[src/rtl/anthem_pkg.sv]
// Shared constants and the ASCII-to-7-segment decoder for the anthem character link.
package anthem_pkg;

  localparam logic [7:0] ASCII_NUL   = 8'h00;
  localparam logic [7:0] ASCII_SPACE = 8'h20;

  // Segment codes: bit0=a ... bit6=g
  localparam logic [6:0] SEG_BLANK = 7'h00;
  localparam logic [6:0] SEG_DASH  = 7'h40;

  localparam logic [6:0] SEG_0 = 7'h3F;
  localparam logic [6:0] SEG_1 = 7'h06;
  localparam logic [6:0] SEG_2 = 7'h5B;
  localparam logic [6:0] SEG_3 = 7'h4F;
  localparam logic [6:0] SEG_4 = 7'h66;
  localparam logic [6:0] SEG_5 = 7'h6D;
  localparam logic [6:0] SEG_6 = 7'h7D;
  localparam logic [6:0] SEG_7 = 7'h07;
  localparam logic [6:0] SEG_8 = 7'h7F;
  localparam logic [6:0] SEG_9 = 7'h6F;

  localparam logic [6:0] SEG_A = 7'h77;
  localparam logic [6:0] SEG_B = 7'h7C;
  localparam logic [6:0] SEG_C = 7'h39;
  localparam logic [6:0] SEG_D = 7'h5E;
  localparam logic [6:0] SEG_E = 7'h79;
  localparam logic [6:0] SEG_F = 7'h71;
  localparam logic [6:0] SEG_G = 7'h3D;
  localparam logic [6:0] SEG_H = 7'h76;
  localparam logic [6:0] SEG_I = 7'h06;
  localparam logic [6:0] SEG_L = 7'h38;
  localparam logic [6:0] SEG_N = 7'h54;
  localparam logic [6:0] SEG_O = 7'h3F;
  localparam logic [6:0] SEG_P = 7'h73;
  localparam logic [6:0] SEG_R = 7'h50;
  localparam logic [6:0] SEG_S = 7'h6D;
  localparam logic [6:0] SEG_T = 7'h78;
  localparam logic [6:0] SEG_U = 7'h3E;
  localparam logic [6:0] SEG_Y = 7'h6E;
  localparam logic [6:0] SEG_Z = 7'h5B;

  typedef enum logic [1:0] {
    ST_IDLE = 2'd0,
    ST_LOAD = 2'd1,
    ST_SHOW = 2'd2,
    ST_GAP  = 2'd3
  } disp_state_e;

  // Lowercase is folded to uppercase; anything without a glyph shows a dash.
  function automatic logic [6:0] seg_decode(input logic [7:0] ch);
    logic [7:0] c;
    c = (ch >= 8'h61 && ch <= 8'h7A) ? ch - 8'h20 : ch;
    case (c)
      8'h30: seg_decode = SEG_0;
      8'h31: seg_decode = SEG_1;
      8'h32: seg_decode = SEG_2;
      8'h33: seg_decode = SEG_3;
      8'h34: seg_decode = SEG_4;
      8'h35: seg_decode = SEG_5;
      8'h36: seg_decode = SEG_6;
      8'h37: seg_decode = SEG_7;
      8'h38: seg_decode = SEG_8;
      8'h39: seg_decode = SEG_9;
      8'h41: seg_decode = SEG_A;
      8'h42: seg_decode = SEG_B;
      8'h43: seg_decode = SEG_C;
      8'h44: seg_decode = SEG_D;
      8'h45: seg_decode = SEG_E;
      8'h46: seg_decode = SEG_F;
      8'h47: seg_decode = SEG_G;
      8'h48: seg_decode = SEG_H;
      8'h49: seg_decode = SEG_I;
      8'h4C: seg_decode = SEG_L;
      8'h4E: seg_decode = SEG_N;
      8'h4F: seg_decode = SEG_O;
      8'h50: seg_decode = SEG_P;
      8'h52: seg_decode = SEG_R;
      8'h53: seg_decode = SEG_S;
      8'h54: seg_decode = SEG_T;
      8'h55: seg_decode = SEG_U;
      8'h59: seg_decode = SEG_Y;
      8'h5A: seg_decode = SEG_Z;
      ASCII_SPACE: seg_decode = SEG_BLANK;
      default: seg_decode = SEG_DASH;
    endcase
  endfunction

endpackage

[src/rtl/anthem_char_rx_display_if.sv]
// Character link from the anthem transmitter: byte, strobe and back-pressure hint.
interface anthem_char_rx_display_if;
  logic [7:0] rx_data;
  logic       rx_strobe;
  logic       rx_ready;

  modport master (output rx_data, output rx_strobe, input rx_ready);
  modport slave  (input rx_data, input rx_strobe, output rx_ready);
endinterface

[src/rtl/anthem_char_fifo.sv]
// Small synchronous FIFO with show-ahead read; a push into a full FIFO is
// accepted when a pop happens in the same cycle.
module anthem_char_fifo #(
  parameter int DEPTH = 4,
  parameter int WIDTH = 8
) (
  input  logic             clk,
  input  logic             rst,
  input  logic             push,
  input  logic             pop,
  input  logic [WIDTH-1:0] din,
  output logic [WIDTH-1:0] dout,
  output logic             full,
  output logic             empty
);
  localparam int AW = $clog2(DEPTH);

  logic [WIDTH-1:0] mem [DEPTH];
  logic [AW-1:0]    wr_ptr;
  logic [AW-1:0]    rd_ptr;
  logic [AW:0]      count;
  logic             do_push;
  logic             do_pop;

  assign full    = (count == (AW+1)'(DEPTH));
  assign empty   = (count == '0);
  assign do_pop  = pop & ~empty;
  assign do_push = push & (~full | do_pop);
  assign dout    = mem[rd_ptr];

  // Pointer and occupancy bookkeeping
  always_ff @(posedge clk or posedge rst) begin
    if (rst) begin
      wr_ptr <= '0;
      rd_ptr <= '0;
      count  <= '0;
    end else begin
      if (do_push) wr_ptr <= wr_ptr + AW'(1);
      if (do_pop)  rd_ptr <= rd_ptr + AW'(1);
      case ({do_push, do_pop})
        2'b10:   count <= count + (AW+1)'(1);
        2'b01:   count <= count - (AW+1)'(1);
        default: count <= count;
      endcase
    end
  end

  // Storage array; contents need no reset because occupancy gates every read
  always_ff @(posedge clk) begin
    if (do_push) mem[wr_ptr] <= din;
  end

endmodule

[src/rtl/anthem_char_rx_display.sv]
// Receives strobed ASCII bytes, buffers them and shows each on the 7-segment
// output for a fixed hold time followed by a blank gap.
//
// state | meaning
// IDLE  | nothing to show, display blank
// LOAD  | pop FIFO head and latch its segment pattern (display blank)
// SHOW  | character visible, hold counter running
// GAP   | display blank between characters, gap counter running
module anthem_char_rx_display #(
  parameter int FIFO_DEPTH  = 4,
  parameter int HOLD_CYCLES = 16,
  parameter int GAP_CYCLES  = 1
) (
  input  logic                      clk,
  input  logic                      rst,
  input  logic                      ena,
  anthem_char_rx_display_if.slave   rx_if,
  output logic [7:0]                seg_out,
  output logic                      overflow,
  output logic                      eom
);
  import anthem_pkg::*;

  localparam int CNT_MAX = (HOLD_CYCLES > GAP_CYCLES) ? HOLD_CYCLES : GAP_CYCLES;
  localparam int CNT_W   = (CNT_MAX > 1) ? $clog2(CNT_MAX) : 1;
  localparam logic [CNT_W-1:0] HOLD_LOAD = CNT_W'(HOLD_CYCLES - 1);
  localparam logic [CNT_W-1:0] GAP_LOAD  = CNT_W'(GAP_CYCLES - 1);

  logic             strb_meta;
  logic             strb_sync;
  logic             strb_prev;
  logic             push_req;
  logic             is_nul;
  logic             fifo_push;
  logic             fifo_pop;
  logic             fifo_full;
  logic             fifo_empty;
  logic [7:0]       fifo_dout;
  logic [CNT_W-1:0] cnt;
  logic [6:0]       seg_reg;
  disp_state_e      state;
  disp_state_e      state_nxt;

  // Strobe synchroniser plus edge-detect flop; keeps tracking even when disabled
  always_ff @(posedge clk or posedge rst) begin
    if (rst) begin
      strb_meta <= 1'b0;
      strb_sync <= 1'b0;
      strb_prev <= 1'b0;
    end else begin
      strb_meta <= rx_if.rx_strobe;
      strb_sync <= strb_meta;
      strb_prev <= strb_sync;
    end
  end

  assign push_req  = strb_sync & ~strb_prev & ena;
  assign is_nul    = (rx_if.rx_data == ASCII_NUL);
  assign eom       = push_req & is_nul;
  assign fifo_push = push_req & ~is_nul;

  anthem_char_fifo #(.DEPTH(FIFO_DEPTH), .WIDTH(8)) u_fifo (
    .clk   (clk),
    .rst   (rst),
    .push  (fifo_push),
    .pop   (fifo_pop),
    .din   (rx_if.rx_data),
    .dout  (fifo_dout),
    .full  (fifo_full),
    .empty (fifo_empty)
  );

  // Count is a register inside the FIFO, so this is registered in effect
  assign rx_if.rx_ready = ~fifo_full;

  // Sticky drop flag; a same-cycle pop frees room, so that push is not a drop
  always_ff @(posedge clk or posedge rst) begin
    if (rst)                                     overflow <= 1'b0;
    else if (fifo_push && fifo_full && !fifo_pop) overflow <= 1'b1;
  end

  // Display FSM state register
  always_ff @(posedge clk or posedge rst) begin
    if (rst) state <= ST_IDLE;
    else     state <= state_nxt;
  end

  // Display FSM next-state; disabled block holds its state
  always_comb begin
    state_nxt = state;
    if (ena) begin
      case (state)
        ST_IDLE: if (!fifo_empty) state_nxt = ST_LOAD;
        ST_LOAD: state_nxt = ST_SHOW;
        ST_SHOW: if (cnt == '0) state_nxt = ST_GAP;
        ST_GAP:  if (cnt == '0) state_nxt = fifo_empty ? ST_IDLE : ST_LOAD;
        default: state_nxt = ST_IDLE;
      endcase
    end
  end

  // Display FSM outputs; the decimal point mirrors overflow in every state
  always_comb begin
    fifo_pop = ena && (state == ST_LOAD);
    seg_out  = {overflow, (state == ST_SHOW) ? seg_reg : SEG_BLANK};
  end

  // Hold/gap down-counter and latched segment pattern
  always_ff @(posedge clk or posedge rst) begin
    if (rst) begin
      cnt     <= '0;
      seg_reg <= SEG_BLANK;
    end else if (ena) begin
      case (state)
        ST_LOAD: begin
          seg_reg <= seg_decode(fifo_dout);
          cnt     <= HOLD_LOAD;
        end
        ST_SHOW: cnt <= (cnt == '0) ? GAP_LOAD : cnt - CNT_W'(1);
        ST_GAP:  if (cnt != '0) cnt <= cnt - CNT_W'(1);
        default: cnt <= cnt;
      endcase
    end
  end

endmodule

[src/flat_wrapper.sv]
// flat-port wrapper written by rule: the top's interface ports become plain ports
module anthem_char_rx_display_flat import anthem_pkg::*;
#(
  parameter int FIFO_DEPTH  = 4,
  parameter int HOLD_CYCLES = 16,
  parameter int GAP_CYCLES  = 1
)
  (clk, rst, ena, seg_out, overflow, eom, rx_if_rx_data, rx_if_rx_strobe, rx_if_rx_ready);
  anthem_char_rx_display_if rx_if_i ();
  input  logic clk;
  input  logic rst;
  input  logic ena;
  output logic [7:0] seg_out;
  output logic overflow;
  output logic eom;
  input wire logic [$bits(rx_if_i.rx_data)-1:0] rx_if_rx_data;
  input wire logic [$bits(rx_if_i.rx_strobe)-1:0] rx_if_rx_strobe;
  output wire logic [$bits(rx_if_i.rx_ready)-1:0] rx_if_rx_ready;
  assign rx_if_i.rx_data = rx_if_rx_data;
  assign rx_if_i.rx_strobe = rx_if_rx_strobe;
  assign rx_if_rx_ready = rx_if_i.rx_ready;
  anthem_char_rx_display #(.FIFO_DEPTH(FIFO_DEPTH), .HOLD_CYCLES(HOLD_CYCLES), .GAP_CYCLES(GAP_CYCLES)) u_core (.clk(clk), .rst(rst), .ena(ena), .rx_if(rx_if_i), .seg_out(seg_out), .overflow(overflow), .eom(eom));
endmodule
[config.mk]
export PLATFORM = asap7
export DESIGN_NAME = anthem_char_rx_display_flat
export DESIGN_NICKNAME = d
export VERILOG_FILES = /design/src/rtl/anthem_pkg.sv /design/src/rtl/anthem_char_rx_display_if.sv /design/src/rtl/anthem_char_fifo.sv /design/src/rtl/anthem_char_rx_display.sv /design/src/flat_wrapper.sv
export SDC_FILE = /design/constraint.sdc
export NUM_CORES = 1
export LEC_CHECK = 0
export BUFFER_PORTS_ARGS = -buffer_cell BUFx2_ASAP7_75t_R
export CAP_MARGIN = 10
export CORE_AREA = 3 3 12.7 12.9
export CORNER = WC
export CTS_CLUSTER_SIZE = 30
export DETAILED_ROUTE_END_ITERATION = 7
export DIE_AREA = 0 0 15.7 15.9
export GPL_TIMING_DRIVEN = 0
export PLACE_DENSITY = 0.74
export SYNTH_ARGS = -nofsm -noshare
export SYNTH_HDL_FRONTEND = slang
export SYNTH_SLANG_ARGS = --single-unit
[constraint.sdc]
# times in ps, capacitances in fF
create_clock -name clk -period 801 [get_ports clk]
set_clock_uncertainty 10 [all_clocks]
set_input_delay 0 -clock clk [delete_from_list [all_inputs] [get_ports clk]]
set_output_delay 0 -clock clk [all_outputs]
set_load 5 [all_outputs]
[asap7_excerpts/config.mk]
# From asap7/config.mk (excerpt)
# The design's config.mk overrides what is set with ?=.
export DONT_USE_CELLS          = *x1p*_ASAP7* *xp*_ASAP7*
export DONT_USE_CELLS          += SDF* ICG*
export IO_PLACER_H             ?= M4
export IO_PLACER_V             ?= M5
export MIN_ROUTING_LAYER       ?= M2
export MIN_CLK_ROUTING_LAYER   ?= M4
export MAX_ROUTING_LAYER       ?= M7
[asap7_excerpts/tech.lef]
# From asap7/lef/asap7_tech_1x_201209.lef (excerpt)
LAYER M2
  TYPE ROUTING ;
  DIRECTION HORIZONTAL ;
  WIDTH 0.018 ;
  PITCH 0.045 0.036 ;
END M2
LAYER M3
  TYPE ROUTING ;
  DIRECTION VERTICAL ;
  PITCH 0.036 ;
  WIDTH 0.018 ;
END M3
LAYER M4
  TYPE ROUTING ;
  DIRECTION HORIZONTAL ;
  PITCH 0.048 ;
  WIDTH 0.024 ;
END M4
LAYER M5
  TYPE ROUTING ;
  DIRECTION VERTICAL ;
  PITCH 0.048 ;
  WIDTH 0.024 ;
END M5
LAYER M6
  TYPE ROUTING ;
  DIRECTION HORIZONTAL ;
  PITCH 0.064 ;
  WIDTH 0.032 ;
END M6
LAYER M7
  TYPE ROUTING ;
  DIRECTION VERTICAL ;
  PITCH 0.064 ;
  WIDTH 0.032 ;
  TYPE ROUTING ;
  DIRECTION VERTICAL ;
END M7
# From asap7/lef/asap7sc7p5t_28_R_1x_220121a.lef (excerpt)
SITE asap7sc7p5t
  CLASS CORE ;
  SIZE 0.054 BY 0.270 ;
END asap7sc7p5t
[asap7_excerpts/setRC.tcl]
# From asap7/setRC.tcl (excerpt)
# Resistance in kohm and capacitance in fF, per um of wire. Final timing uses extracted values instead.
set_layer_rc -layer M2 -resistance 4.62311E-02 -capacitance 1.84542E-01
set_layer_rc -layer M3 -resistance 3.63251E-02 -capacitance 1.53955E-01
set_layer_rc -layer M4 -resistance 2.03083E-02 -capacitance 1.89434E-01
set_layer_rc -layer M5 -resistance 1.93005E-02 -capacitance 1.71593E-01
set_layer_rc -layer M6 -resistance 1.18619E-02 -capacitance 1.76146E-01
set_layer_rc -layer M7 -resistance 1.25311E-02 -capacitance 1.47030E-01
set_wire_rc -signal -resistance 3.23151E-02 -capacitance 1.73323E-01
set_wire_rc -clock -resistance 5.13971E-02 -capacitance 1.44549E-01
[asap7_excerpts/cells.lib]
/* An excerpt, not the whole library; the values are those that the flow read. Cells: for some kinds
   of gate, the type with the most instances after synthesis (run 1). Some cells of the worst setup
   path after layout (run 1) are included. Some of that path's arcs have their delay table, with
   only the index points near the path's slews and loads. Of an arc's conditions, only those that
   set its delay on the path are kept. The other tables are samples, cut to their first index
   points. All files have the units and conditions of the first. Other cells, attributes and tables
   are omitted. */
/* asap7/lib/NLDM/asap7sc7p5t_AO_RVT_SS_nldm_211120.lib.gz */
library (asap7sc7p5t_AO_RVT_SS_nldm_211120) {
  delay_model : table_lookup;
  capacitive_load_unit (1,ff);
  leakage_power_unit : "1pW";
  time_unit : "1ps";
  voltage_unit : "1V";
  nom_temperature : 100;
  nom_voltage : 0.63;
  operating_conditions (PVT_0P63V_100C) {
    process : 1;
    temperature : 100;
    voltage : 0.63;
  }
  lu_table_template (delay_template_7x7_x1) {
    variable_1 : input_net_transition;
    variable_2 : total_output_net_capacitance;
  }
  power_lut_template (power_template_7x7_x1) {
    variable_1 : input_transition_time;
    variable_2 : total_output_net_capacitance;
  }
  cell (AO21x1_ASAP7_75t_R) {
    area : 0.08748;
    leakage_power () {
      value : 1595.57;
    }
    pin (Y) {
      direction : output;
      function : "(A1 * A2) + (B)";
      max_capacitance : 46.08;
      timing () {
        related_pin : "B";
        timing_sense : positive_unate;
        timing_type : combinational;
        when : "(!A1 * A2)";
        cell_fall (delay_template_7x7_x1) {
          index_1 ("10, 20, 40");
          index_2 ("0.72, 1.44, 2.88");
          values ( \
            "32.5565, 37.1781, 45.1118", \
            "34.9007, 39.5338, 47.4676", \
            "39.6074, 44.2429, 52.202" \
          );
        }
      }
      internal_power () {
        related_pin : "B";
        when : "(!A1 * !A2)";
        rise_power (power_template_7x7_x1) {
          index_1 ("5, 10, 20");
          index_2 ("0.72, 1.44, 2.88");
          values ( \
            "0.0825674, 0.085276, 0.087346", \
            "0.0801757, 0.0829891, 0.0852547", \
            "0.0757783, 0.0782676, 0.0810863" \
          );
        }
      }
    }
    pin (A1) {
      direction : input;
      capacitance : 0.514506;
    }
    pin (A2) {
      direction : input;
      capacitance : 0.528252;
    }
    pin (B) {
      direction : input;
      capacitance : 0.529141;
    }
  }
  cell (AOI21x1_ASAP7_75t_R) {
    area : 0.11664;
    pin (Y) {
      direction : output;
      function : "(!A1 * !B) + (!A2 * !B)";
      max_capacitance : 23.04;
      timing () {
        related_pin : "B";
        timing_sense : negative_unate;
        timing_type : combinational;
        when : "(A1 * !A2)";
        cell_rise (delay_template_7x7_x1) {
          index_1 ("10, 20");
          index_2 ("0.72, 1.44");
          values ( \
            "16.4854, 21.2389", \
            "19.4792, 24.1901" \
          );
        }
      }
    }
    pin (A1) {
      direction : input;
      capacitance : 1.02945;
    }
    pin (A2) {
      direction : input;
      capacitance : 0.885352;
    }
    pin (B) {
      direction : input;
      capacitance : 1.06635;
    }
  }
}
/* asap7/lib/NLDM/asap7sc7p5t_INVBUF_RVT_SS_nldm_220122.lib.gz */
library (asap7sc7p5t_INVBUF_RVT_SS_nldm_211120) {
  lu_table_template (delay_template_7x7_x1) {
    variable_1 : input_net_transition;
    variable_2 : total_output_net_capacitance;
  }
  cell (BUFx6f_ASAP7_75t_R) {
    area : 0.1458;
    pin (Y) {
      direction : output;
      function : "A";
      max_capacitance : 184.32;
      timing () {
        related_pin : "A";
        timing_sense : positive_unate;
        timing_type : combinational;
        cell_fall (delay_template_7x7_x1) {
          index_1 ("20, 40");
          index_2 ("2.88, 5.76");
          values ( \
            "28.8082, 32.1925", \
            "35.6888, 39.0962" \
          );
        }
      }
    }
    pin (A) {
      direction : input;
      capacitance : 1.11924;
    }
  }
  cell (INVx1_ASAP7_75t_R) {
    area : 0.04374;
    leakage_power () {
      value : 707.158;
    }
    pin (Y) {
      direction : output;
      function : "!A";
      max_capacitance : 46.08;
    }
    pin (A) {
      direction : input;
      capacitance : 0.578766;
    }
  }
}
/* asap7/lib/NLDM/asap7sc7p5t_OA_RVT_SS_nldm_211120.lib.gz */
library (asap7sc7p5t_OA_RVT_SS_nldm_211120) {
  lu_table_template (delay_template_7x7_x1) {
    variable_1 : input_net_transition;
    variable_2 : total_output_net_capacitance;
  }
  cell (OA211x2_ASAP7_75t_R) {
    area : 0.11664;
    pin (Y) {
      direction : output;
      function : "(A1 * B * C) + (A2 * B * C)";
      max_capacitance : 92.16;
      timing () {
        related_pin : "A1";
        timing_sense : positive_unate;
        timing_type : combinational;
        cell_fall (delay_template_7x7_x1) {
          index_1 ("10, 20");
          index_2 ("1.44, 2.88, 5.76");
          values ( \
            "49.9649, 56.0692, 65.7736", \
            "52.2261, 58.3237, 67.9616" \
          );
        }
      }
    }
    pin (A1) {
      direction : input;
      capacitance : 0.452518;
    }
    pin (A2) {
      direction : input;
      capacitance : 0.481403;
    }
    pin (B) {
      direction : input;
      capacitance : 0.364942;
    }
    pin (C) {
      direction : input;
      capacitance : 0.375156;
    }
  }
}
/* asap7/lib/NLDM/asap7sc7p5t_SEQ_RVT_SS_nldm_220123.lib */
library (asap7sc7p5t_SEQ_RVT_SS_nldm_220123) {
  lu_table_template (delay_template_7x7) {
    variable_1 : input_net_transition;
    variable_2 : total_output_net_capacitance;
  }
  power_lut_template (passive_power_template_7x1) {
    variable_1 : input_transition_time;
  }
  cell (DFFASRHQNx1_ASAP7_75t_R) {
    area : 0.37908;
    pin (QN) {
      direction : output;
      function : "IQN";
      max_capacitance : 46.08;
      timing () {
        related_pin : "CLK";
        timing_sense : non_unate;
        timing_type : rising_edge;
        cell_fall (delay_template_7x7) {
          index_1 ("80, 160");
          index_2 ("2.88, 5.76");
          values ( \
            "127.4, 147.952", \
            "143.06, 163.615" \
          );
        }
      }
    }
    pin (CLK) {
      direction : input;
      capacitance : 0.433982;
    }
    pin (D) {
      direction : input;
      capacitance : 0.527811;
    }
    pin (RESETN) {
      direction : input;
      capacitance : 0.704025;
    }
    pin (SETN) {
      direction : input;
      capacitance : 1.02641;
    }
    ff (IQN,IQNN) {
      clear : "!SETN";
      clocked_on : "CLK";
      next_state : "!D";
      preset : "!RESETN";
    }
  }
  cell (DFFHQNx1_ASAP7_75t_R) {
    area : 0.2916;
    leakage_power () {
      value : 3148.24;
    }
    pin (QN) {
      direction : output;
      function : "IQN";
      max_capacitance : 46.08;
    }
    pin (CLK) {
      direction : input;
      capacitance : 0.446638;
      internal_power () {
        when : "(!D * !QN)";
        fall_power (passive_power_template_7x1) {
          index_1 ("5, 10");
          values ( \
            "0.451302, 0.449199" \
          );
        }
      }
    }
    pin (D) {
      direction : input;
      capacitance : 0.524726;
    }
    ff (IQN,IQNN) {
      clocked_on : "CLK";
      next_state : "!D";
    }
  }
}
/* asap7/lib/NLDM/asap7sc7p5t_SIMPLE_RVT_SS_nldm_211120.lib.gz */
library (asap7sc7p5t_SIMPLE_RVT_SS_nldm_211120) {
  lu_table_template (delay_template_7x7_x1) {
    variable_1 : input_net_transition;
    variable_2 : total_output_net_capacitance;
  }
  cell (NAND2x1_ASAP7_75t_R) {
    area : 0.08748;
    leakage_power () {
      value : 1019.9;
    }
    pin (Y) {
      direction : output;
      function : "(!A) + (!B)";
      max_capacitance : 46.08;
    }
    pin (A) {
      direction : input;
      capacitance : 0.924899;
    }
    pin (B) {
      direction : input;
      capacitance : 0.924444;
    }
  }
  cell (NOR2x1_ASAP7_75t_R) {
    area : 0.08748;
    leakage_power () {
      value : 1352.53;
    }
    pin (Y) {
      direction : output;
      function : "(!A * !B)";
      max_capacitance : 46.08;
    }
    pin (A) {
      direction : input;
      capacitance : 0.940205;
    }
    pin (B) {
      direction : input;
      capacitance : 0.955654;
    }
  }
  cell (OR5x1_ASAP7_75t_R) {
    area : 0.11664;
    pin (Y) {
      direction : output;
      function : "(A) + (B) + (C) + (D) + (E)";
      max_capacitance : 46.08;
      timing () {
        related_pin : "B";
        timing_sense : positive_unate;
        timing_type : combinational;
        cell_fall (delay_template_7x7_x1) {
          index_1 ("10, 20, 40");
          index_2 ("0.72, 1.44, 2.88");
          values ( \
            "64.3206, 71.3741, 82.5929", \
            "66.0854, 73.1558, 84.3325", \
            "69.7528, 76.8357, 87.997" \
          );
        }
      }
    }
    pin (A) {
      direction : input;
      capacitance : 0.483058;
    }
    pin (B) {
      direction : input;
      capacitance : 0.434739;
    }
    pin (C) {
      direction : input;
      capacitance : 0.433194;
    }
    pin (D) {
      direction : input;
      capacitance : 0.434474;
    }
    pin (E) {
      direction : input;
      capacitance : 0.47167;
    }
  }
}
Word-level counts from Yosys, hierarchy flattened
Memory sizes are Yosys's and may differ from the RTL's.
Cells that the tools add are included.
{ "totals": {"ff_bits": 24, "mem_bits_rw": 32, "romBits": 896, "in_bits": 12, "out_inout_bits": 11, "elab_cells": 70, "mem_count": 2} }
{ "memory_table": {"columns": ["name", "depth", "width", "rd", "rd_ports_with_merged_regs", "wr", "line", "source"], "rows": [
  ["(name not given)", 128, 7, 1, 0, 0, "anthem_pkg.sv:53", "case (c)"],
  ["u_core.u_fifo.mem", 4, 8, 1, 0, 1, "anthem_char_fifo.sv:18", "logic [WIDTH-1:0] mem [DEPTH];"]
]} }
{ "op_classes": {"addsub": 6, "order_cmp": 2, "eq_ne": 10, "mux": 14, "bitwise": 11, "reduce_logical": 15} }
{ "op_table": {"columns": ["cell", "n"], "rows": [
  ["two-way mux 7 bit", 2],
  ["one-hot mux 4 bit (3 select lines)", 1],
  [">= comparator 8 x 7 -> 1 bit (second input constant)", 1],
  ["less-or-equal comparator 8 x 7 -> 1 bit (second input constant)", 1],
  ["logical NOT 8 bit", 1],
  ["two-way mux 4 bit", 2],
  ["two-way mux 8 bit", 1],
  ["one-hot mux 2 bit (4 select lines)", 1],
  ["subtractor 8 x 6 -> 8 bit (second input constant)", 1],
  ["bitwise AND 1 bit", 6],
  ["== test 2 bit (second input constant)", 3],
  ["two-way mux 2 bit", 3],
  ["!= test 2 x 1 -> 1 bit (second input constant)", 3],
  ["one-hot mux 3 bit (2 select lines)", 1],
  ["adder 2 x 1 -> 2 bit (second input constant)", 2],
  ["== test 2 x 1 -> 1 bit (second input constant)", 2],
  ["logical AND 1 bit", 4],
  ["logical NOT 4 bit", 1],
  ["NOT 1 bit", 4],
  ["AND reduction 4 bit", 1],
  ["nonzero test 4 bit", 1],
  ["subtractor 4 x 1 -> 4 bit (second input constant)", 1],
  ["adder 3 x 1 -> 3 bit (second input constant)", 1],
  ["== test 3 bit (second input constant)", 1],
  ["other kinds (11)", 13]
]} }

Longest topological paths before layout
Gate-level depths: netlist (run 1).
{ "logic_depth": {"depth_word": 7, "mapped_depth": 10, "ltp_nobuf": 7} }

Modules after synthesis
From an unflattened synthesis (run 1), not the netlist that was laid out.
{ "hier_totals": {"cells_unflattened": 411, "hier_area_um2": 52.065} }
{ "by_module_without_submodules": {"columns": ["mod", "n_inst", "cells_each", "area_each_um2"], "rows": [
  ["anthem_char_fifo", 1, 220, 28.766],
  ["anthem_char_rx_display", 1, 191, 23.299]
]} }

Worst setup path before layout (run 1)
Ideal clock, no wire load.
{ "synth_path": {"path_type": "register -> register", "from": "register u_core.u_fifo.rd_ptr[0]", "to": "register u_core.seg_reg[3]", "setup_time_ps": 34.5, "arrival_ps": 465.6, "slack_ps": 291.0, "stages_incl_launch_ff": 10, "period_less_slack_ps": 510.0, "path_cell_list": "DFFASRHQNx1 -> BUFx12f -> BUFx12f -> OA211x2 -> OR2x2 -> OR5x1 -> AO21x1 -> BUFx6f -> AOI21x1 -> AO211x2"} }
{ "synth_between": {"elab_chain_cells": 6, "elab_cells_between_ends": 8} }
{ "synth_lines": {"columns": ["element", "line", "source"], "rows": [
  ["from (decl)", "anthem_char_fifo.sv:20", "logic [AW-1:0] rd_ptr;"],
  ["from (signal assigned)", "anthem_char_fifo.sv:39", "if (do_pop) rd_ptr <= rd_ptr + AW'(1);"],
  ["memory (4 x 8 bit) *", null, null],
  [">= comparator 8 x 7 -> 1 bit or less-or-equal comparator 8 x 7 -> 1 bit (tied branches)", "anthem_pkg.sv:52", "c = (ch >= 8'h61 && ch <= 8'h7A) ? ch - 8'h20 : ch;"],
  ["logical AND 1 bit", "anthem_pkg.sv:52", null],
  ["two-way mux 8 bit *", "anthem_pkg.sv:52", null],
  ["memory (128 x 7 bit)", null, null],
  ["two-way mux 7 bit *", "anthem_pkg.sv:53", null],
  ["to (signal assigned)", "anthem_char_rx_display.sv:116", "seg_reg <= seg_decode(fifo_dout);"],
  ["to (decl)", "anthem_char_rx_display.sv:40", "logic [6:0] seg_reg;"]
]} }
Mark *: on every way between the ends. The rest lies on a longest branch, timed or not.
A chain may end at the register's enable or synchronous reset.

Final worst setup path (run 1)
Same ends and word-level chain as after synthesis.

Use of the excerpt's cells after synthesis (run 1)
{ "synth_cells_by_type": {"columns": ["lib_cell", "n", "area_um2"], "rows": [
  ["AO21x1", 53, 4.636],
  ["NOR2x1", 47, 4.112],
  ["DFFHQNx1", 32, 9.331],
  ["NAND2x1", 28, 2.449],
  ["INVx1", 26, 1.137],
  ["DFFASRHQNx1", 24, 9.098],
  ["OA211x2", 21, 2.449],
  ["BUFx6f", 5, 0.729],
  ["AOI21x1", 4, 0.467],
  ["OR5x1", 1, 0.117],
  ["types not in the excerpt (34)", 140, 16.140],
  ["total", 381, 50.666]
]} }

Cell delays on the worst setup path of the routed design (run 1)
With extracted wires. A load is pins plus wire; the timer also models wire resistance, so a delay can differ from the table's value at that load.
{ "layout_launch": {"path_type": "register -> register", "launch_clock_arrival_ps": 89.8} }
{ "layout_arcs": {"columns": ["lib_cell", "arc", "edge_in_out", "wire_delay_in_ps", "in_slew_ps", "output_load_fF", "arc_delay_ps"], "rows": [
  ["DFFASRHQNx1", "CLK to QN", "rise to fall", 0.0, 80.0, 3.35, 130.7],
  ["BUFx12f", "A to Y", "fall to fall", 0.1, 65.4, 10.88, 44.3],
  ["BUFx12f", "A to Y", "fall to fall", 0.6, 21.4, 7.24, 30.2],
  ["OA211x2", "A1 to Y", "fall to fall", 1.0, 14.8, 0.74, 48.1],
  ["AO21x1", "B to Y", "fall to fall", 0.1, 20.6, 2.87, 47.3],
  ["OR5x1", "B to Y", "fall to fall", 0.5, 37.2, 1.71, 78.3],
  ["AO21x1", "B to Y", "fall to fall", 0.1, 37.4, 1.18, 41.9],
  ["BUFx6f", "A to Y", "fall to fall", 0.0, 20.1, 5.41, 31.5],
  ["AOI21x1", "B to Y", "fall to rise", 0.7, 17.1, 1.25, 22.0],
  ["AO211x2", "C to Y", "rise to rise", 0.2, 29.4, 0.66, 35.8]
]} }
{ "layout_path_end": {"arrival_ps": 603.5, "t_required_ps": 860.0, "slack_ps": 256.6} }

==> flow_summary.json, run 1 <==
{
  "worstPathRequired_ps": 860,
  "via_per_inst": 6.565,
  "groute.usage.overall_pct": 4.876,
  "leakage_uw": 0.6423,
  "min_path_type": "primary input to flop",
  "synth_top_area_share_pct": 18.42,
  "layout-drive-gt1-share_pct": 40.04,
  "critPathCaptureType": "flop",
  "dr_wl_m3_um": 494,
  "clock.fmax_ghz": 1.837,
  "vias": 3624,
  "cp_cell_sequence": "BUFx12f > BUFx12f > OA211x2 > AO21x1 > OR5x1 > AO21x1 > BUFx6f > AOI21x1 > AO211x2",
  "drc": 0,
  "worstSetupPathType": "flop to flop",
  "synth_flop_cell": "DFFHQNx1",
  "die-area_um2": 249.6,
  "cp-start-kind": "flop",
  "final_hold_viol_count": 0,
  "dieHeight_um": 15.90,
  "initial_core_util_pct": 55.47,
  "syn_inst": 381,
  "top_level_ports": 23,
  "drtIter0Drc": 59,
  "totalWireLength_um": 986,
  "grt_max_degree": 18,
  "netlist_area_um2": 50.67,
  "slowest_stage": "DFFASRHQNx1",
  "ys_seq_area_share_pct": 36.37,
  "die_w_um": 15.70,
  "drt_first_pass_iters": 2,
  "clk_latency_ps": 93,
  "critPathMaxStageDelay_ps": 131,
  "avgSynthCellArea_um2": 0.1330,
  "tightestPinTransition_ps": 125.1,
  "yosysMostFrequentCell": "AO21x1",
  "detail-route-antenna-nets": 0,
  "synth_cell_types": 44,
  "post_cts_resized": 0,
  "num_antenna_cells": 0,
  "netlist_top_cells_area": "DFFHQNx1 18%, DFFASRHQNx1 18%, AO21x1 9.2%",
  "grt_pass1_wl_mm": 1.628,
  "nets": 493,
  "cts-root-buf": "BUFx2",
  "cts_sinks": 56,
  "whs_ps": 5.928,
  "dp_cells": 497,
  "io_buffers": 21,
  "relSlewSlack_pct": 60.91,
  "grt_overflow": 0,
  "drt-wirelength-per-cell_um": 1.786,
  "rsz0062_at_grt": "false",
  "timing.final.crit_period_ps": 544.4,
  "cts.htree.levels": 2,
  "cts_tree": "built",
  "first_global_vias": 3462,
  "cts_setup_buffers": 0,
  "cts_buffer_depth": 2,
  "gp_congestion": 0.5337,
  "clkSlewWorstSetupHoldPaths_ps": 80,
  "cts_buffers": 5,
  "ctsHoldBuffers": 46,
  "drv_slew": 0,
  "rows": 35,
  "path_max_fanout": 10,
  "outcome": "finished, final reports clean",
  "dpl_worst_slack_ps": 267.5,
  "core_area_um2": 91.34,
  "p_per_area_nw_per_um2": 8892,
  "fin_ws_ps": 256.6,
  "synth-seq-cells": 56,
  "dpl.hpwl_um": 706.4,
  "ir_drop_v": 0.004337,
  "tns_ps": 0,
  "yosys_warnings": 1,
  "critPathArrivalTime_ps": 603,
  "largest_register_ffs": 32,
  "synth_area_leader_cell": "DFFHQNx1",
  "drv_cap": 0,
  "finalSetupViolCount": 0,
  "final.period_utilization_pct": 67.97,
  "synthToLayoutAreaGrowth_pct": 17.96,
  "synthArstFlopShare_pct": 42.86,
  "wl_m4_um": 82,
  "drt-m2-wl_um": 375,
  "yosys-top-cells-count": "53 x AO21x1, 47 x NOR2x1, 32 x DFFHQNx1",
  "finalNonFillerCells": 552
}
-- layer usage --
metal  track usage (%)  up-vias  share of wire [%]
M3               10.21      171                 50
M2               10.39     1962                 38
M1                   -     1467                  -
M7                   0        -                  0
M6                   0        0                  0
M4               1.492       24                8.3
M5               1.390        0                3.3
-- through the flow --
stage	power, uW	utilization [%]	instance area [um2]
2_1_floorplan	452.7	-	51.67
5_1_grt	552.5	65.43	59.76
6_report	531.4	65.43	59.76
3_5_place_dp	490.3	60.80	55.54
4_1_cts	530.7	65.35	59.69
3_3_place_gp	487.0	60.48	55.24
-- cell type report --
cell class / instances / area, um2
fill: 500 / 31.58
multi-input combinational: 266 / 27.29
sequential: 56 / 18.43
timing repair buffer: 70 / 5.249
buffer: 30 / 3.572
tap: 70 / 2.041
inverter: 28 / 1.327
tie: 24 / 1.050
clock buffer: 7 / 0.6853
clock inverter: 1 / 0.1166
-- cells by family after synthesis --
group           count (synthesis)  synth area share [%]
compound gates                116                 25.67
buf+inv                        58                 9.669
xor+xnor                       11                 3.482
other cells                     1               0.08633
simple gates                  138                 24.46
fa+ha+maj                       1                0.2590
flops                          56                 36.37
-- report_power, final --
part           internal [uW]  switching [uW]  leakage [uW]
clock network           11.8            21.2        0.0130
registers                116            26.2         0.158
logic                    190             165         0.471
-- worst max-delay path: cells and delay by family, from the launching register on --
family,cells,cell delay [ps]
AOI/OAI and AO/OA,5,195
DFF,1,131
buffers and inverters,3,106
and+or+nand+nor,1,78
-- cells in the final DEF, fill, tap and decap left out, drive strengths merged, types with 7 or more instances in the layout --
cell type,n
BUF,107
AO21,58
NOR2,48
DFFHQN,32
INV,29
NAND2,28
DFFASRHQN,24
TIEHI,24
OA211,21
AND2,21
AND3,16
XNOR2,10
OR2,8
OR3,7
OAI21,7
-- path summary, 6_finish.rpt --
kind                            slack, ps                     from  cells after the start                      end
worst max-delay path                  257  u_core.u_fifo.rd_ptr[0]                      9        u_core.seg_reg[3]
worst min-delay path                    6         rx_if_rx_data[3]                      5  u_core.u_fifo.mem[3][3]
worst max register to register        257  u_core.u_fifo.rd_ptr[0]                      9        u_core.seg_reg[3]
worst min register to register         55         u_core.strb_meta                      1         u_core.strb_sync
max in group asynchronous             723                      rst                      6  u_core.u_fifo.rd_ptr[1]
min in group asynchronous               8                      rst                      6   u_core.u_fifo.count[1]
(Power assumes the default switching activity.)
==> run 2, diff against run 1 <==
--- a/config.mk
+++ b/config.mk
@@ -13,7 +13,7 @@
 export DETAILED_ROUTE_END_ITERATION = 7
 export DIE_AREA = 0 0 15.7 15.9
 export GPL_TIMING_DRIVEN = 0
-export PLACE_DENSITY = 0.74
+export PLACE_DENSITY = 0.77
 export SYNTH_ARGS = -nofsm -noshare
 export SYNTH_HDL_FRONTEND = slang
 export SYNTH_SLANG_ARGS = --single-unit
==> constraint.sdc (replaced) <==
# times in ps, capacitances in fF
create_clock -name clk -period 460 [get_ports clk]
set_clock_uncertainty 10 [all_clocks]
set_input_delay 0 -clock clk [delete_from_list [all_inputs] [get_ports clk]]
set_output_delay 0 -clock clk [all_outputs]
set_load 5 [all_outputs]
==> run 2 against run 1 <==
The run now ends with negative setup slack unresolved; worst setup slack got worse by 340 ps; first-iteration DRC count increased by 20%; combinational power increased by 80%; die area did not move; critical endpoint unchanged.
==> flow_summary.json, run 2 (same netlist as run 1, synthesis figures left out) <==
{
  "outcome": "finished, violations left",
  "violations": "negative setup slack",
  "drv_slew": 0,
  "detail-route-antenna-nets": 0,
  "grt_max_degree": 17,
  "dieHeight_um": 15.90,
  "drv_cap": 0,
  "drtIter0Drc": 71,
  "via_per_inst": 6.488,
  "crit_path_end": "u_core.seg_reg[3]",
  "io_buffers": 21,
  "cts_buffer_depth": 2,
  "dpl.hpwl_um": 717.4,
  "r2r_start": "u_core.u_fifo.rd_ptr[0]",
  "grt_pass1_wl_mm": 1.594,
  "clkSlewWorstSetupHoldPaths_ps": 81,
  "dr_wl_m3_um": 493,
  "finalSetupViolCount": 7,
  "slowest_stage": "DFFASRHQNx1",
  "final_hold_viol_count": 0,
  "top_level_ports": 23,
  "pwr-share-comb_pct": 68.5,
  "pwr-share-seq_pct": 26.2,
  "r2r-end": "u_core.seg_reg[3]",
  "gp_congestion": 0.5422,
  "layout_commonest_cell": "BUFx2",
  "cts_tree": "built",
  "num_antenna_cells": 0,
  "drt-m2-wl_um": 360,
  "crit_path_start": "u_core.u_fifo.rd_ptr[0]",
  "wl_m4_um": 78,
  "tns_ps": -503.8,
  "drt-wirelength-per-cell_um": 1.731,
  "critPathArrivalTime_ps": 598,
  "cts.htree.levels": 2,
  "synthToLayoutAreaGrowth_pct": 18.70,
  "cp_cell_sequence": "BUFx12 > BUFx12f > OA211x2 > OR2x2 > OR5x1 > AO21x1 > BUFx6f > AOI21x1 > AO211x2",
  "first_global_vias": 3425,
  "r2r_cells": 9,
  "core_area_um2": 91.34,
  "relSlewSlack_pct": 62.13,
  "cp_num_cells": 9,
  "cts_sinks": 56,
  "cp_top_family": "compound AO/OA/AOI/OAI gates",
  "rsz0062_at_grt": "true",
  "grt_overflow": 0,
  "p_per_area_nw_per_um2": 15540,
  "timing.final.crit_period_ps": 542.8,
  "critPathMaxStageDelay_ps": 118,
  "min_path_type": "primary input to flop",
  "whs_ps": 4.354,
  "nets": 492,
  "drc": 0,
  "totalWireLength_um": 954,
  "rrSetupSlack_ps": -83,
  "die-area_um2": 249.6,
  "layout-drive-gt1-share_pct": 40.54,
  "tightestPinTransition_ps": 121.2,
  "rows": 35,
  "total_power_uw": 934.6,
  "worstSetupPathType": "flop to flop",
  "largest_register_ffs": 32,
  "p_sw_uw": 371.3,
  "ir_drop_v": 0.005768,
  "clk_latency_ps": 91,
  "path_max_fanout": 10,
  "swShare_pct": 39.73,
  "clock.fmax_ghz": 1.842,
  "critPathBufInv": 3,
  "die_w_um": 15.70,
  "groute.usage.overall_pct": 4.754,
  "cts-root-buf": "BUFx2",
  "critPathCaptureType": "flop",
  "fin_ws_ps": -82.80,
  "final.period_utilization_pct": 118.0,
  "worstPathRequired_ps": 516,
  "p_int_uw": 562.7,
  "cp-start-kind": "flop",
  "leakage_uw": 0.6606,
  "drt_first_pass_iters": 4,
  "p_clk_share_pct": 5.2,
  "vias": 3575,
  "initial_core_util_pct": 55.47,
  "layout_common_cells": "78 x BUFx2, 52 x AO21x1, 47 x NOR2x1",
  "cts_buffers": 5
}
==> run 2: cell count changes in the layout (fill, tap and decap cells not counted), sizes merged <==
cell / change
INV: +1
BUF: -2
==> run 2: power groups by stage <==
stage               sequential [uW]  combinational [uW]  clock, uW
finish                          245                 640       49.1
global route                    249                 669       52.5
CTS                             245                 635       49.7
global placement                252                 598          0
detailed placement              253                 604          0
floorplan                       248                 544          0
==> run 2: area by class of cell <==
class	instances	area (um2)
clock inverter	2	0.1312
tie	24	1.050
multi-input combinational	266	27.43
buffer	26	3.747
tap	70	2.041
sequential	56	18.43
fill	478	31.20
timing repair buffer	73	5.482
clock buffer	6	0.4811
inverter	28	1.356
==> run 2: worst min path at each step <==
stage,start,endpoint,slack (ps),depth (start not counted)
3_3_place_gp,rx_if_rx_strobe,u_core.strb_meta,-3,1
3_5_place_dp,rx_if_rx_strobe,u_core.strb_meta,-3,1
2_1_floorplan,rx_if_rx_strobe,u_core.strb_meta,-29,0
5_1_grt,rx_if_rx_data[1],u_core.u_fifo.mem[1][1],0.4,5
4_1_cts,rx_if_rx_data[1],u_core.u_fifo.mem[3][1],3,5
6_report,rx_if_rx_data[1],u_core.u_fifo.mem[3][1],4,5
==> run 2: timing repair <==
| item | CTS | global route |
|---|---|---|
| hold buffers | 38 | 0 |
| gates resized for setup | 14 | 1 |
| setup endpoints to repair | 40 | 44 |
| endpoints found under the hold margin | 63 | 0 |
| setup buffers | 5 | 7 |
| pin swaps | 2 | 0 |
==> run 2: routing by layer <==
metal | track usage, % | vias to the layer above | share of wire (%)
M2 | 10.14 | 1950 | 38
M5 | 1.018 | 0 | 2.3
M4 | 1.288 | 17 | 8.2
M6 | 0 | 0 | 0
M3 | 10.33 | 143 | 52
M7 | 0 | - | 0
M1 | - | 1465 | -
==> run 2: worst min-delay path, cell delays in order <==
cell and delay, ps:
BUFx2 23, BUFx2 26, BUFx2 28, BUFx2 32
AO21x1 32
==> run 2: stage by stage <==
step / cell area, um2 / std cells / setup WS [ps] / utilization (%)
2_1_floorplan: 52.14 / 404 / -50.05 / -
3_3_place_gp: 55.71 / 495 / -68.58 / 60.99
5_1_grt: 60.14 / 551 / -90.48 / 65.84
3_5_place_dp: 56.00 / 497 / -74.33 / 61.31
6_report: 60.14 / 551 / -82.80 / 65.84
4_1_cts: 60.04 / 547 / -79.13 / 65.73
